File: config.mk
export PLATFORM = asap7
export DESIGN_NAME = seg_scan_driver
export DESIGN_NICKNAME = d
export VERILOG_FILES = /design/src/rtl/seg_scan_driver.sv
export SDC_FILE = /design/constraint.sdc
export NUM_CORES = 1
export LEC_CHECK = 0
export ABC_AREA = 1
export BUFFER_PORTS_ARGS = -buffer_cell BUFx2_ASAP7_75t_R
export CORE_AREA = 1 1 7.7 14.5
export CORNER = TC
export CTS_BUF_LIST = BUFx2_ASAP7_75t_R BUFx4_ASAP7_75t_R BUFx8_ASAP7_75t_R
export DETAILED_ROUTE_END_ITERATION = 8
export DIE_AREA = 0 0 8.7 15.5
export PLACE_DENSITY = 0.78
export SLEW_MARGIN = 20
export SYNTH_ARGS = -nofsm -noshare
export SYNTH_HDL_FRONTEND = slang
export SYNTH_SLANG_ARGS = --single-unit
File: constraint.sdc
# times in ps, capacitances in fF
create_clock -name clk -period 410 [get_ports clk]
set_input_delay 20.5 -clock clk [delete_from_list [all_inputs] [get_ports clk]]
set_output_delay 20.5 -clock clk [all_outputs]
set_load 3 [all_outputs]
File: src/rtl/seg_scan_driver.sv
// Multiplexed seven-segment scan driver.
// Steps through DIGITS digits, SCAN_DIV clock cycles per digit. Each slot
// starts with one dead cycle (all anodes off) so the previous digit does not
// ghost. Outputs are registered, so they lag the scan state by one cycle.
module seg_scan_driver #(
    parameter int DIGITS   = 4,
    parameter int SCAN_DIV = 100000
) (
    input  logic                  clk,
    input  logic                  rst,
    input  logic [4*DIGITS-1:0]   value,
    input  logic [DIGITS-1:0]     dp_en,
    input  logic [DIGITS-1:0]     blank_en,
    input  logic                  lz_suppress,
    input  logic                  load,
    output logic [7:0]            seg_out,
    output logic [DIGITS-1:0]     an_out,
    output logic                  frame_done
);

    localparam int CNT_W = $clog2(SCAN_DIV);
    localparam int IDX_W = (DIGITS > 1) ? $clog2(DIGITS) : 1;
    localparam logic [CNT_W-1:0] CNT_LAST = CNT_W'(SCAN_DIV - 1);
    localparam logic [IDX_W-1:0] IDX_LAST = IDX_W'(DIGITS - 1);

    logic [4*DIGITS-1:0] val_q;
    logic [DIGITS-1:0]   dp_q;
    logic [DIGITS-1:0]   blank_q;
    logic                lz_q;

    logic [CNT_W-1:0]    cnt_q;
    logic [IDX_W-1:0]    idx_q;

    logic                slot_end;
    logic                frame_end;
    logic [DIGITS-1:0]   upper_zero;
    logic                run_zero;
    logic [3:0]          nib;
    logic                dp_bit;
    logic                blank_bit;
    logic                lead_zero;
    logic [6:0]          seg7;
    logic [7:0]          seg_next;
    logic [DIGITS-1:0]   an_next;

    // Shadow copies of the display data; load replaces them, reset clears them.
    always_ff @(posedge clk) begin
        if (rst) begin
            val_q   <= '0;
            dp_q    <= '0;
            blank_q <= '0;
            lz_q    <= 1'b0;
        end else if (load) begin
            val_q   <= value;
            dp_q    <= dp_en;
            blank_q <= blank_en;
            lz_q    <= lz_suppress;
        end
    end

    // Slot boundary and end-of-frame detection.
    always_comb begin
        slot_end  = (cnt_q == CNT_LAST);
        frame_end = slot_end && (idx_q == IDX_LAST);
    end

    // Slot counter and digit index; loads never disturb the scan position.
    always_ff @(posedge clk) begin
        if (rst) begin
            cnt_q <= '0;
            idx_q <= '0;
        end else if (slot_end) begin
            cnt_q <= '0;
            idx_q <= (idx_q == IDX_LAST) ? '0 : idx_q + 1'b1;
        end else begin
            cnt_q <= cnt_q + 1'b1;
        end
    end

    // Mark digits that sit above the highest nonzero nibble (leading zeros).
    always_comb begin
        upper_zero = '0;
        run_zero   = 1'b1;
        for (int i = DIGITS - 1; i >= 0; i--) begin
            run_zero      = run_zero && (val_q[4*i +: 4] == 4'h0);
            upper_zero[i] = run_zero;
        end
    end

    // Pick out the active digit's nibble and per-digit flags.
    always_comb begin
        nib       = 4'h0;
        dp_bit    = 1'b0;
        blank_bit = 1'b0;
        lead_zero = 1'b0;
        for (int i = 0; i < DIGITS; i++) begin
            if (idx_q == IDX_W'(i)) begin
                nib       = val_q[4*i +: 4];
                dp_bit    = dp_q[i];
                blank_bit = blank_q[i];
                lead_zero = upper_zero[i] && (i != 0);
            end
        end
    end

    // Hex nibble to active-low g..a pattern.
    always_comb begin
        seg7 = 7'h7F;
        case (nib)
            4'h0: seg7 = 7'h40;
            4'h1: seg7 = 7'h79;
            4'h2: seg7 = 7'h24;
            4'h3: seg7 = 7'h30;
            4'h4: seg7 = 7'h19;
            4'h5: seg7 = 7'h12;
            4'h6: seg7 = 7'h02;
            4'h7: seg7 = 7'h78;
            4'h8: seg7 = 7'h00;
            4'h9: seg7 = 7'h10;
            4'hA: seg7 = 7'h08;
            4'hB: seg7 = 7'h03;
            4'hC: seg7 = 7'h46;
            4'hD: seg7 = 7'h21;
            4'hE: seg7 = 7'h06;
            4'hF: seg7 = 7'h0E;
            default: seg7 = 7'h7F;
        endcase
    end

    // Combine blanking, zero suppression and dp; anodes go dark on the slot's first cycle.
    always_comb begin
        if (blank_bit) begin
            seg_next = 8'hFF;
        end else if (lz_q && lead_zero) begin
            seg_next = {~dp_bit, 7'h7F};
        end else begin
            seg_next = {~dp_bit, seg7};
        end
        an_next = (cnt_q == '0) ? '1 : ~(DIGITS'(1) << idx_q);
    end

    // Registered outputs, one cycle behind the scan state.
    always_ff @(posedge clk) begin
        if (rst) begin
            seg_out    <= 8'hFF;
            an_out     <= '1;
            frame_done <= 1'b0;
        end else begin
            seg_out    <= seg_next;
            an_out     <= an_next;
            frame_done <= frame_end;
        end
    end

endmodule

### Yosys cells after proc, flatten, opt, wreduce, memory -nomap -nowiden

Memories as Yosys holds them, arrays and structs flattened. A register that Yosys moved wholly into a read port is not among the register bits.
Index checks and enable logic that the tools add are counted.

| operators by class | value |
|---|---|
| shifts and indexed selects | 1 |
| reduce and logical (&&, ||, !) cells | 13 |
| add/sub/neg operators | 2 |
| multiplexer cells | 16 |
| equal/unequal tests | 4 |
| bitwise gates (word level) | 2 |

Operators with widths:

| operator | number |
|---|---|
| $add A17 B1 Y17 const B | 1 |
| $eq A17 B17 Y1 const B | 1 |
| $logic_not A17 Y1 | 1 |
| $mux W4 | 4 |
| $logic_not A4 Y1 | 3 |
| $mux W1 | 11 |
| $reduce_or A2 Y1 | 3 |
| $eq A2 B2 Y1 const B | 2 |
| $logic_and A1 B1 Y1 | 4 |
| $not A4 Y4 | 1 |
| $shl A1 B2 Y4 const A | 1 |
| $reduce_or A3 Y1 | 1 |
| $add A2 B1 Y2 const B | 1 |
| $eq A2 B1 Y1 const B | 1 |
| $logic_not A2 Y1 | 1 |
| $mux W2 | 1 |
| $not A1 Y1 | 1 |

| storage, ports and cells | value |
|---|---|
| word-level logic and storage cells | 48 |
| bits in registers | 50 |
| memory bits (read-only) | 112 |
| bits of input ports | 28 |
| memories kept | 1 |
| output and inout port bits | 13 |

Memory list:

| memory | depth | width | rd ports | clocked after memory_dff | write ports | RTL line | source |
|---|---|---|---|---|---|---|---|
| (no name shown) | 16 | 7 | 1 | 1 | 0 | 109 | `case (nib)` |

### Longest topological paths before layout

Gate-level depths: netlist of run 1.

| logic depth | value |
|---|---|
| word-level depth | 8 |
| gate-level depth with buffers | 11 |
| gate-level depth less buffers | 10 |

### Worst setup path after synthesis of run 1

OpenSTA, ideal clock, no wires.

| timing | value |
|---|---|
| path type | reg-to-reg |
| start | reg idx_q[1] |
| end | reg seg_out[5] |
| required time | 388.6 ps |
| path slack | 134.7 ps |
| clock period less this slack | 275.3 ps |
| arrival | 253.9 ps |
| cell stages (with the launch flop) | 9 |
| setup time | 21.4 ps |
| cell sequence | DFFHQNx1 BUFx12f NOR2x2 BUFx6f AND2x4 AOI21x1 INVx4 OR3x1 NAND3x1 |

| on the way | value |
|---|---|
| word-level cells in the longest chain between the ends | 6 |

Ends and longest elaborated chain:

| element | RTL line | source |
|---|---|---|
| start, declared | 32 | `logic [IDX_W-1:0] idx_q;` |
| start signal, assigned | 74 | `idx_q <= (idx_q == IDX_LAST) ? '0 : idx_q + 1'b1;` |
| $logic_not A2 Y1 / $eq A2 B1 Y1 (equally long branches) | 97 | `if (idx_q == IDX_W'(i)) begin` |
| $mux W1 (3 in series) | 97 |  |
| $mux W1 / $logic_and A1 B1 Y1 (equally long branches) | 97, 134 |  |
| $reduce_or A3 Y1 (no line) | -- |  |
| end signal, assigned | 149 | `seg_out <= seg_next;` |
| end, declared | 16 | `output logic [7:0] seg_out,` |

Several ways; a longest one is shown, not always the timed one.
A chain may end at the register's enable or synchronous reset.

### Final worst setup path of run 1

Ends and elaborated chain as after synthesis.

==> summary.txt, run 1 <==
Timing
  • Fin crit period: 325 ps
  • Worst hold margin: 6.48 ps
  • Total negative setup slack: 0 ps
  • Skew final: 3.93 ps
  • Slew headroom: 65.1%
  • Unrepaired setup endpoints after global routing: false
  • Endpoints failing hold: 0
  • Final setup fails: 0
  • Max Fclk: 3080 MHz
  • Worst slew pin tran: 112 ps
  • Fin crit share: 79.3%
  • Slew Viols, Final: 0

Drt
  • # DRC: 0
  • DRT iter0 DRCs: 56
  • Drt wl/cell: 1.41 µm
  • Via density: 5.47
  • Antenna Nets Post-Route: 0
  • Routed vias: 2,943
  • 1st-pass router iterations: 2
  • Final WL: 760 µm

Worst setup path
  • CP Data Required Time: 458 ps
  • Worst r2r path cells: 6
  • Crit path launch: idx_q[1]
  • Worst r2r src: idx_q[1]
  • Worst EP arrival: 373 ps
  • CP max FO: 11
  • Crit Path Class: register to register
  • Critical Path Sink Type: register
  • R2r endpoint: seg_out[5]
  • Crit path to: seg_out[5]
  • CP Launch Type: register
  • Reg2Reg Setup Slack: 85 ps

Die
  • Starting Density: 48.9%
  • Die footprint: 135 µm²
  • Die width: 8.70 µm
  • Top-level I/O count: 41
  • Die height: 15.5 µm
  • CORE AREA: 87.9 µm²
  • Site Rows: 49

Logic synthesis
  • Main combinational cell family by area after synthesis: simple AND/OR/NAND/NOR gates
  • Simple-gate portion of the synthesized area: 30.1%
  • Post-synthesis adder-cell area fraction: 0%
  • Post-synthesis area per instance: 0.123 µm²
  • #FFs+latches synth: 57
  • Sequential fraction of the synthesis area: 38.7%
  • Post-Syn Area: 42.9 µm²
  • Compound-cell area share of the yosys netlist: 21.3%
  • Cells after Synth: 348
  • Ys Warns: 1
  • Xor and xnor area share after synthesis: 0.747%
  • Syn_nets: 376
  • Count of different cell masters after synthesis: 31

Finish
  • Fraction of layout cells with a size suffix above 1: 39.8%
  • Commonest non-fill, non-tap cell in the layout: BUFx2
  • Post-Route Utilization: 60.2%
  • Highest-count cells in the layout ignoring fill and taps: BUFx2 (83), NAND2x1 (57), DFFHQNx1 (57)
  • Syn-to-layout area delta: 23.1%
  • Final net count: 463
  • Ant. Diodes: 0

CTS
  • # clock sinks: 57
  • CTS max path bufs: 2
  • Post-CTS Setup Bufs: 0
  • Root Buffer: BUFx4
  • Clock slew at reported path FFs: 20 ps
  • TritonCTS clock tree: built
  • CTS buffer count: 9
  • Worst skew pair latency: 62 ps
  • H-tree Lvls: 3

Global routing
  • Largest net degree at the start of global routing: 28
  • M2 global-route usage: 12.5%
  • Global-route wire length before repair: 1280 µm
  • GRT Residual Overflow: 0
  • GRT M4 Usage: 2.52%
  • Top Usage Layer GRT: M3
  • GRT M3 Usage: 17.6%
  • Global-route usage over all layers: 7.48%
  • Vias in the first global route: 3,069

Run
  • Max Cap Violations: 0

Placement
  • PortBufs: 40
  • Placed wire-length estimate: 597 µm
  • GP Congestion: 0.514

Min path
  • HP Class: input pin to register
  • Hold path start: dp_en[0]

Power
  • PD cells: 7070 mW/mm²
  • Sw frac: 25.9%
  • Psw: 96.9 µW
  • Logic gate share of total power: 15.8%
  • Power Internal: 277 µW
  • Leakage: 44.8 nW
  • Clk pwr share: 36.8%
  • Maximum VDD drop: 1740 µV
  • Flop pwr share: 47.4%

Status
  • Status: complete, no violations
-- worst min path at each step --
stage	endpoint	slack [ps]	depth (start not counted)
floorplan	idx_q[0]	30	2
global placement	val_q[4]	48	2
detailed placement	blank_q[0]	48	2
CTS	val_q[9]	4	3
global route	dp_q[0]	3	3
finish	dp_q[0]	6	3
-- metrics by stage --
| stage | power, mW | setup slack (ps) | instances | cell area (µm²) |
|---|---|---|---|---|
| 6_report | 0.374 | 85.0 | 538 | 52.9 |
| 5_1_grt | 0.383 | 72.8 | 538 | 52.9 |
| 4_1_cts | 0.375 | 86.1 | 538 | 52.9 |
| 3_5_place_dp | 0.236 | 83.7 | 479 | 47.9 |
| 3_3_place_gp | 0.235 | 89.9 | 479 | 47.9 |
| 2_1_floorplan | 0.225 | 135 | 348 | 42.9 |
-- critical path, stage by stage, from the launching register on --
cell and delay (ps):
DFFHQNx1 100, NOR2x2 51, AND2x4 33, AOI21x1 51, INVx4 23, OR3x1 36
NAND3x1 13
-- per-layer routing --
| layer | vias up | routed length, µm |
|---|---|---|
| M3 | 86 | 442 |
| M2 | 1536 | 243 |
| M6 | 0 | 0 |
| M4 | 34 | 40 |
| M7 | - | 0 |
| M1 | 1287 | - |
| M5 | 0 | 34 |
-- area by class of cell --
class | instances | area, µm²
Clock inverter | 3 | 0.262
Tap cell | 98 | 2.86
Timing Repair Buffer | 87 | 6.40
Inverter | 59 | 2.73
Fill cell | 458 | 35.0
Clock buffer | 13 | 1.62
Multi-Input combinational cell | 221 | 22.4
Sequential cell | 57 | 16.6
-- cell usage after synthesis (all sizes together) --
master	number	area, µm²
OR2	2	0.175
AND4	4	0.408
INV	59	2.73
OR4	1	0.102
NAND3	7	1.12
AND2	14	1.28
OA21	36	3.67
AOI22	1	0.146
NOR2	27	2.54
AOI211	1	0.175
AND5	1	0.117
NAND2	58	5.13
AND3	14	1.22
DFFHQN	57	16.6
OR3	4	0.350
OA211	8	0.933
NOR3	3	0.481
XOR2	2	0.321
AO21	9	0.787
AOI21	18	2.10
OAI21	10	1.17
OAI22	1	0.146
BUF	11	1.21
-- sequential cells by signal, indices dropped and copies added (netlist names) --
register    cells
frame_done      1
dp_q            4
seg_out         8
lz_q            1
val_q          16
blank_q         4
cnt_q          17
an_out          4
idx_q           2
-- what timing repair did --
item / CTS / global route
endpoints found under the hold margin: 31 / 0
hold buffers: 43 / 0
resized for setup: 0 / 0
-- power groups by stage --
stage | logic, mW | clock network (mW) | registers (mW)
floorplan | 0.0420 | 0 | 0.183
detailed placement | 0.0522 | 0 | 0.183
global placement | 0.0519 | 0 | 0.183
CTS | 0.0591 | 0.139 | 0.177
finish | 0.0590 | 0.137 | 0.177
global route | 0.0620 | 0.144 | 0.178
-- cells by family (layout without fill, tap and decap cells) --
kind of cell | Yosys count | in the layout
buf+inv | 70 | 162
xor+xnor | 2 | 2
compound gates | 84 | 84
simple gates | 135 | 135
flops | 57 | 57
No activity file was read; power rests on OpenSTA's default activity.
==> inputs of run 2 (changes only) <==
==> constraint.sdc (replaced) <==
# times in ps, capacitances in fF
create_clock -name clk -period 328 [get_ports clk]
set_input_delay 16.4 -clock clk [delete_from_list [all_inputs] [get_ports clk]]
set_output_delay 16.4 -clock clk [all_outputs]
set_load 3 [all_outputs]
==> summary.txt, run 2 (synthesis results as in run 1) <==
CTS
  • Post-CTS Setup Bufs: 0 (unchanged)
  • CTS max path bufs: 2 (unchanged)
  • TritonCTS clock tree: built (unchanged)
  • Post-CTS Resized: 0 (unchanged)
  • H-tree Lvls: 3 (unchanged)
  • CTS buffer count: 9 (unchanged)
  • Root Buffer: BUFx4 (unchanged)
  • Clock slew at reported path FFs: 20 ps (about the same)
  • # clock sinks: 57 (unchanged)
  • Worst skew pair latency: 61 ps (was 62 ps)

Die
  • Die footprint: 135 µm² (unchanged)
  • Starting Density: 48.9% (unchanged)
  • Die width: 8.70 µm (unchanged)
  • Die height: 15.5 µm (unchanged)
  • Top-level I/O count: 41 (unchanged)
  • Site Rows: 49 (unchanged)
  • CORE AREA: 87.9 µm² (unchanged)

Finish
  • Multi-input gate area: 22.4 µm² (unchanged)
  • Ant. Diodes: 0 (unchanged)
  • Biggest regs: cnt_q x17, val_q x16, seg_out x8 (unchanged)
  • Highest-count cells in the layout ignoring fill and taps: BUFx2 (85), NAND2x1 (57), DFFHQNx1 (57) (was BUFx2 (83), NAND2x1 (57), DFFHQNx1 (57))
  • Largest register FFs: 17 (unchanged)
  • Post-Route Utilization: 60.3% (was 60.2%)
  • Final net count: 465 (was 463)
  • Commonest non-fill, non-tap cell in the layout: BUFx2 (unchanged)
  • Register area: 16.6 µm² (unchanged)
  • Top reg by flops: cnt_q (unchanged)
  • Fraction of layout cells with a size suffix above 1: 40.0% (was 39.8%)
  • Fin cells: 540 (was 538)
  • Fillers: 485 (was 458)
  • Syn-to-layout area delta: 23.3% (was 23.1%)

Power
  • Leakage: 44.9 nW (was 44.8 nW)
  • PD cells: 8700 mW/mm² (was 7070 mW/mm²)
  • Maximum VDD drop: 1950 µV (was 1740 µV)
  • Clk pwr share: 35.7% (was 36.8%)
  • Sw frac: 24.7% (was 25.9%)
  • Psw: 114 µW (was 96.9 µW)
  • Logic gate share of total power: 16.1% (was 15.8%)
  • Flop pwr share: 48.2% (was 47.4%)
  • Power Internal: 347 µW (was 277 µW)

Timing
  • Fin crit period: 313 ps (was 325 ps)
  • Worst slew pin tran: 94.6 ps (was 112 ps)
  • Slew headroom: 70.4% (was 65.1%)
  • PnR worst setup slack: 15.0 ps (was 85.0 ps)
  • Unrepaired setup endpoints after global routing: false (unchanged)
  • Total negative setup slack: 0 ps (unchanged)
  • Endpoints failing hold: 0 (unchanged)
  • Fin crit share: 95.4% (was 79.3%)
  • Worst hold margin: 3.60 ps (was 6.48 ps)
  • Slew Viols, Final: 0 (unchanged)
  • Max Fclk: 3200 MHz (was 3080 MHz)
  • Skew final: 3.74 ps (was 3.93 ps)
  • Final setup fails: 0 (unchanged)

Status
  • Status: complete, no violations (unchanged)

Worst setup path
  • Critical Path Sink Type: register (unchanged)
  • CP Launch Type: register (unchanged)
  • Crit Path Class: register to register (unchanged)
  • Worst EP arrival: 362 ps (was 373 ps)
  • CP max FO: 11 (unchanged)
  • Reg2Reg Setup Slack: 15 ps (was 85 ps)
  • Slowest CP cell: DFFHQNx1 (unchanged)
  • CP Data Required Time: 377 ps (was 458 ps)
  • Most frequent cell on the critical path: NOR2x1
  • Worst path cell trace: NOR2x1 > NAND2x1 > NOR2x1 > INVx1 > NOR2x1 > AOI21x1 > INVx3 > AOI211x1 (was NOR2x2 > AND2x4 > AOI21x1 > INVx4 > OR3x1 > NAND3x1)
  • Crit-path max cell delay: 67 ps (was 100 ps)

Placement
  • PortBufs: 40 (unchanged)
  • DP Worst Slack: 15.6 ps (was 83.7 ps)
  • Placed wire-length estimate: 594 µm (was 597 µm)
  • Placed insts: 480 (was 479)
  • GP Congestion: 0.523 (was 0.514)

Drt
  • Routed M4 length: 31 µm (was 40 µm)
  • Routed vias: 2,956 (was 2,943)
  • # DRC: 0 (unchanged)
  • Final WL: 767 µm (was 760 µm)
  • Routed length on M3: 444 µm (was 442 µm)
  • 1st-pass router iterations: 2 (unchanged)
  • Via density: 5.47 (about the same)
  • Drt wl/cell: 1.42 µm (was 1.41 µm)
  • WL M2: 257 µm (was 243 µm)
  • Antenna Nets Post-Route: 0 (unchanged)
  • DRT iter0 DRCs: 62 (was 56)

Global routing
  • GRT Residual Overflow: 0 (unchanged)
  • Vias in the first global route: 3,120 (was 3,069)
  • Global-route wire length before repair: 1300 µm (was 1280 µm)
  • Global-route usage over all layers: 7.58% (was 7.48%)
  • Largest net degree at the start of global routing: 34 (was 28)

Min path
  • HP Class: input pin to register (unchanged)

Run
  • Max Cap Violations: 0 (unchanged)
run 2: cell types whose count changed in the layout (fill, tap and decap cells not counted), sizes merged:
cell / previous run / this run
BUF: 100 / 103
INV: 62 / 61
run 2: cell type report:
type | instances | share of cell area [%]
Multi-Input combinational cell | 221 | 42.3
Timing Repair Buffer | 89 | 12.4
Clock buffer | 14 | 3.19
Clock inverter | 2 | 0.220
Tap cell | 98 | 5.40
Inverter | 59 | 5.15
Sequential cell | 57 | 31.4
run 2: final timing paths:
path | start | end | depth (start not counted)
min reg2reg | cnt_q[15] | cnt_q[15] | 1
max reg2reg | cnt_q[0] | cnt_q[10] | 8
max | cnt_q[0] | cnt_q[10] | 8
min | value[8] | val_q[8] | 3
run 2: metrics by stage:
stage / power [mW] / instance area (µm²)
finish: 0.461 / 53.0
global route: 0.474 / 53.0
CTS: 0.464 / 52.9
detailed placement: 0.295 / 47.9
global placement: 0.294 / 47.9
floorplan: 0.281 / 42.9
run 2: metal layers:
layer	GRT usage (%)	share of wire [%]
M2	12.6	34
M5	3.40	4.4
M4	2.55	4.0
M3	17.8	58
M6	0	0
M7	0	0
run 2: timing repair:
action | in CTS | in global routing
hold buffers | 43 | 1
hold endpoints to repair | 31 | 1
endpoints found under the setup margin | 0 | 0
run 2: critical path, delay by kind of cell, from the launching register on:
family,cells,cell delay (ps)
and+or+nand+nor,4,107
AOI/OAI and AO/OA,2,70
DFF,1,67
buffers and inverters,2,53
run 2: power by group through the flow:
| stage | registers (mW) | logic (mW) | clock network (mW) |
|---|---|---|---|
| 6_report | 0.222 | 0.0744 | 0.164 |
| 3_5_place_dp | 0.229 | 0.0656 | 0 |
| 2_1_floorplan | 0.228 | 0.0525 | 0 |
| 4_1_cts | 0.222 | 0.0743 | 0.168 |
| 3_3_place_gp | 0.229 | 0.0650 | 0 |
| 5_1_grt | 0.222 | 0.0782 | 0.173 |
==> inputs of run 3 (changes only) <==
--- a/config.mk
+++ b/config.mk
@@ -7,12 +7,12 @@
 export LEC_CHECK = 0
 export ABC_AREA = 1
 export BUFFER_PORTS_ARGS = -buffer_cell BUFx2_ASAP7_75t_R
-export CORE_AREA = 1 1 7.7 14.5
+export CORE_AREA = 1 1 14.8 15
 export CORNER = TC
 export CTS_BUF_LIST = BUFx2_ASAP7_75t_R BUFx4_ASAP7_75t_R BUFx8_ASAP7_75t_R
 export DETAILED_ROUTE_END_ITERATION = 8
-export DIE_AREA = 0 0 8.7 15.5
-export PLACE_DENSITY = 0.78
+export DIE_AREA = 0 0 15.8 16
+export PLACE_DENSITY = 0.48
 export SLEW_MARGIN = 20
 export SYNTH_ARGS = -nofsm -noshare
 export SYNTH_HDL_FRONTEND = slang
==> constraint.sdc (replaced) <==
# times in ps, capacitances in fF
create_clock -name clk -period 332 [get_ports clk]
set_input_delay 16.6 -clock clk [delete_from_list [all_inputs] [get_ports clk]]
set_output_delay 16.6 -clock clk [all_outputs]
set_load 3 [all_outputs]
==> summary.txt, run 3 (synthesis results as in run 1) <==
Global routing
  • Largest net degree at the start of global routing: 30 (was 34)
  • GRT Residual Overflow: 0 (unchanged)
  • Vias in the first global route: 3,154 (was 3,120)
  • Global-route usage over all layers: 4.51% (was 7.58%)
  • Global-route wire length before repair: 1440 µm (was 1300 µm)

Finish
  • Fin cells: 553 (was 540)
  • Post-Route Utilization: 28.2% (was 60.3%)
  • Syn-to-layout area delta: 24.7% (was 23.3%)
  • Fraction of layout cells with a size suffix above 1: 41.2% (was 40.0%)
  • Biggest regs: cnt_q x17, val_q x16, seg_out x8 (unchanged)
  • Multi-input gate area: 22.4 µm² (unchanged)
  • Final net count: 474 (was 465)
  • Largest register FFs: 17 (unchanged)
  • Top reg by flops: cnt_q (unchanged)
  • Highest-count cells in the layout ignoring fill and taps: BUFx2 (92), NAND2x1 (57), DFFHQNx1 (57) (was BUFx2 (85), NAND2x1 (57), DFFHQNx1 (57))
  • Fillers: 909 (was 485)
  • Register area: 16.6 µm² (unchanged)
  • Ant. Diodes: 0 (unchanged)
  • Commonest non-fill, non-tap cell in the layout: BUFx2 (unchanged)

Worst setup path
  • CP max FO: 8 (was 11)
  • Worst EP arrival: 363 ps (was 362 ps)
  • Reg2Reg Setup Slack: 19 ps (was 15 ps)
  • CP Launch Type: register (unchanged)
  • CP Data Required Time: 382 ps (was 377 ps)
  • Worst r2r path cells: 9 (was 8)
  • Crit Path Class: register to register (unchanged)
  • Critical Path Sink Type: register (unchanged)

Placement
  • Placed wire-length estimate: 670 µm (was 594 µm)
  • PortBufs: 40 (unchanged)
  • GP Congestion: 0.541 (was 0.523)
  • Placed insts: 485 (was 480)

Die
  • Site Rows: 51 (was 49)
  • Starting Density: 22.6% (was 48.9%)
  • Die height: 16 µm (was 15.5 µm)
  • CORE AREA: 190 µm² (was 87.9 µm²)
  • Die width: 15.8 µm (was 8.70 µm)
  • Die footprint: 253 µm² (was 135 µm²)
  • Top-level I/O count: 41 (unchanged)

Drt
  • Final WL: 870 µm (was 767 µm)
  • Antenna Nets Post-Route: 0 (unchanged)
  • 1st-pass router iterations: 2 (unchanged)
  • Routed vias: 3,038 (was 2,956)
  • DRT iter0 DRCs: 57 (was 62)
  • # DRC: 0 (unchanged)
  • Drt wl/cell: 1.57 µm (was 1.42 µm)
  • Via density: 5.49 (was 5.47)

Timing
  • Final setup fails: 0 (unchanged)
  • Skew final: 4.40 ps (was 3.74 ps)
  • Total negative setup slack: 0 ps (unchanged)
  • Worst hold margin: 6.00 ps (was 3.60 ps)
  • Slew headroom: 70.5% (was 70.4%)
  • Unrepaired setup endpoints after global routing: false (unchanged)
  • Max Fclk: 3190 MHz (was 3200 MHz)
  • Slew Viols, Final: 0 (unchanged)
  • Fin crit period: 313 ps (about the same)
  • Endpoints failing hold: 0 (unchanged)
  • Worst slew pin tran: 94.3 ps (was 94.6 ps)
  • Fin crit share: 94.3% (was 95.4%)

CTS
  • H-tree Lvls: 3 (unchanged)
  • Post-CTS Resized: 0 (unchanged)
  • Post-CTS Setup Bufs: 0 (unchanged)
  • Root Buffer: BUFx4 (unchanged)
  • TritonCTS clock tree: built (unchanged)
  • Worst skew pair latency: 64 ps (was 61 ps)
  • CTS max path bufs: 2 (unchanged)
  • CTS buffer count: 9 (unchanged)
  • Clock slew at reported path FFs: 23 ps (was 20 ps)
  • Hold buffers post-CTS: 52 (was 43)
  • # clock sinks: 57 (unchanged)

Power
  • Sw frac: 30.2% (was 24.7%)
  • Leakage: 45.3 nW (was 44.9 nW)
  • Psw: 135 µW (was 114 µW)
  • Power Internal: 311 µW (was 347 µW)
  • Flop pwr share: 49.0% (was 48.2%)
  • PD cells: 8320 mW/mm² (was 8700 mW/mm²)
  • Logic gate share of total power: 16.9% (was 16.1%)
  • Clk pwr share: 34.1% (was 35.7%)
  • Maximum VDD drop: 1860 µV (was 1950 µV)

Status
  • Status: complete, no violations (unchanged)

Min path
  • HP Class: input pin to register (unchanged)
  • Hold Crit Depth: 4 (was 3)

Run
  • Max Cap Violations: 0 (unchanged)
==> run 3: changes by cell type in the layout (fill, tap and decap cells not counted), sizes merged <==
| cell | before | now |
|---|---|---|
| INV | 61 | 66 |
| BUF | 103 | 107 |
==> run 3: worst paths after layout <==
kind / startpoint / to
setup / recovery: idx_q[0] / seg_out[1]
hold / removal: rst / an_out[1]
setup reg to reg: idx_q[0] / seg_out[1]
hold reg to reg: cnt_q[15] / cnt_q[15]
==> run 3: metal layers <==
metal	vias up	global-route usage, %	wire length [µm]
M1	1309	-	-
M2	1599	8.95	334
M3	91	9.29	450
M4	39	2.03	47
M5	0	1.67	38
M6	0	0	0
M7	-	0	0
==> run 3: power by group through the flow <==
stage | Clock (mW) | Combinational [mW] | Sequential, mW
after floorplan | 0 | 0.0518 | 0.226
after global placement | 0 | 0.0658 | 0.227
after detailed placement | 0 | 0.0657 | 0.227
after CTS | 0.156 | 0.0762 | 0.218
after global routing | 0.163 | 0.0794 | 0.219
final | 0.152 | 0.0752 | 0.218
==> run 3: worst max-delay path: stages (launching register included) <==
cell      delay [ps]
DFFHQNx1          79
BUFx3             42
NAND2x2           25
INVx2             19
NAND2x1           16
AOI21x1           35
NAND2x1           31
AND2x2            26
AOI21x1           10
NAND2x1           15
==> run 3: area by class of cell <==
| cell class | count | share of cell area, % |
|---|---|---|
| Inverter | 59 | 5.09 |
| Tap cell | 102 | 5.56 |
| Sequential cell | 57 | 31.1 |
| Clock buffer | 9 | 1.72 |
| Timing Repair Buffer | 98 | 13.5 |
| Clock inverter | 7 | 1.25 |
| Multi-Input combinational cell | 221 | 41.8 |
==> run 3: through the flow <==
stage	instance area [µm²]	total power, mW	worst slack [ps]
global placement	48.1	0.292	13.4
detailed placement	48.1	0.292	16.8
CTS	53.5	0.450	16.6
finish	53.5	0.445	18.8
floorplan	42.9	0.278	56.7
global route	53.5	0.461	0.783
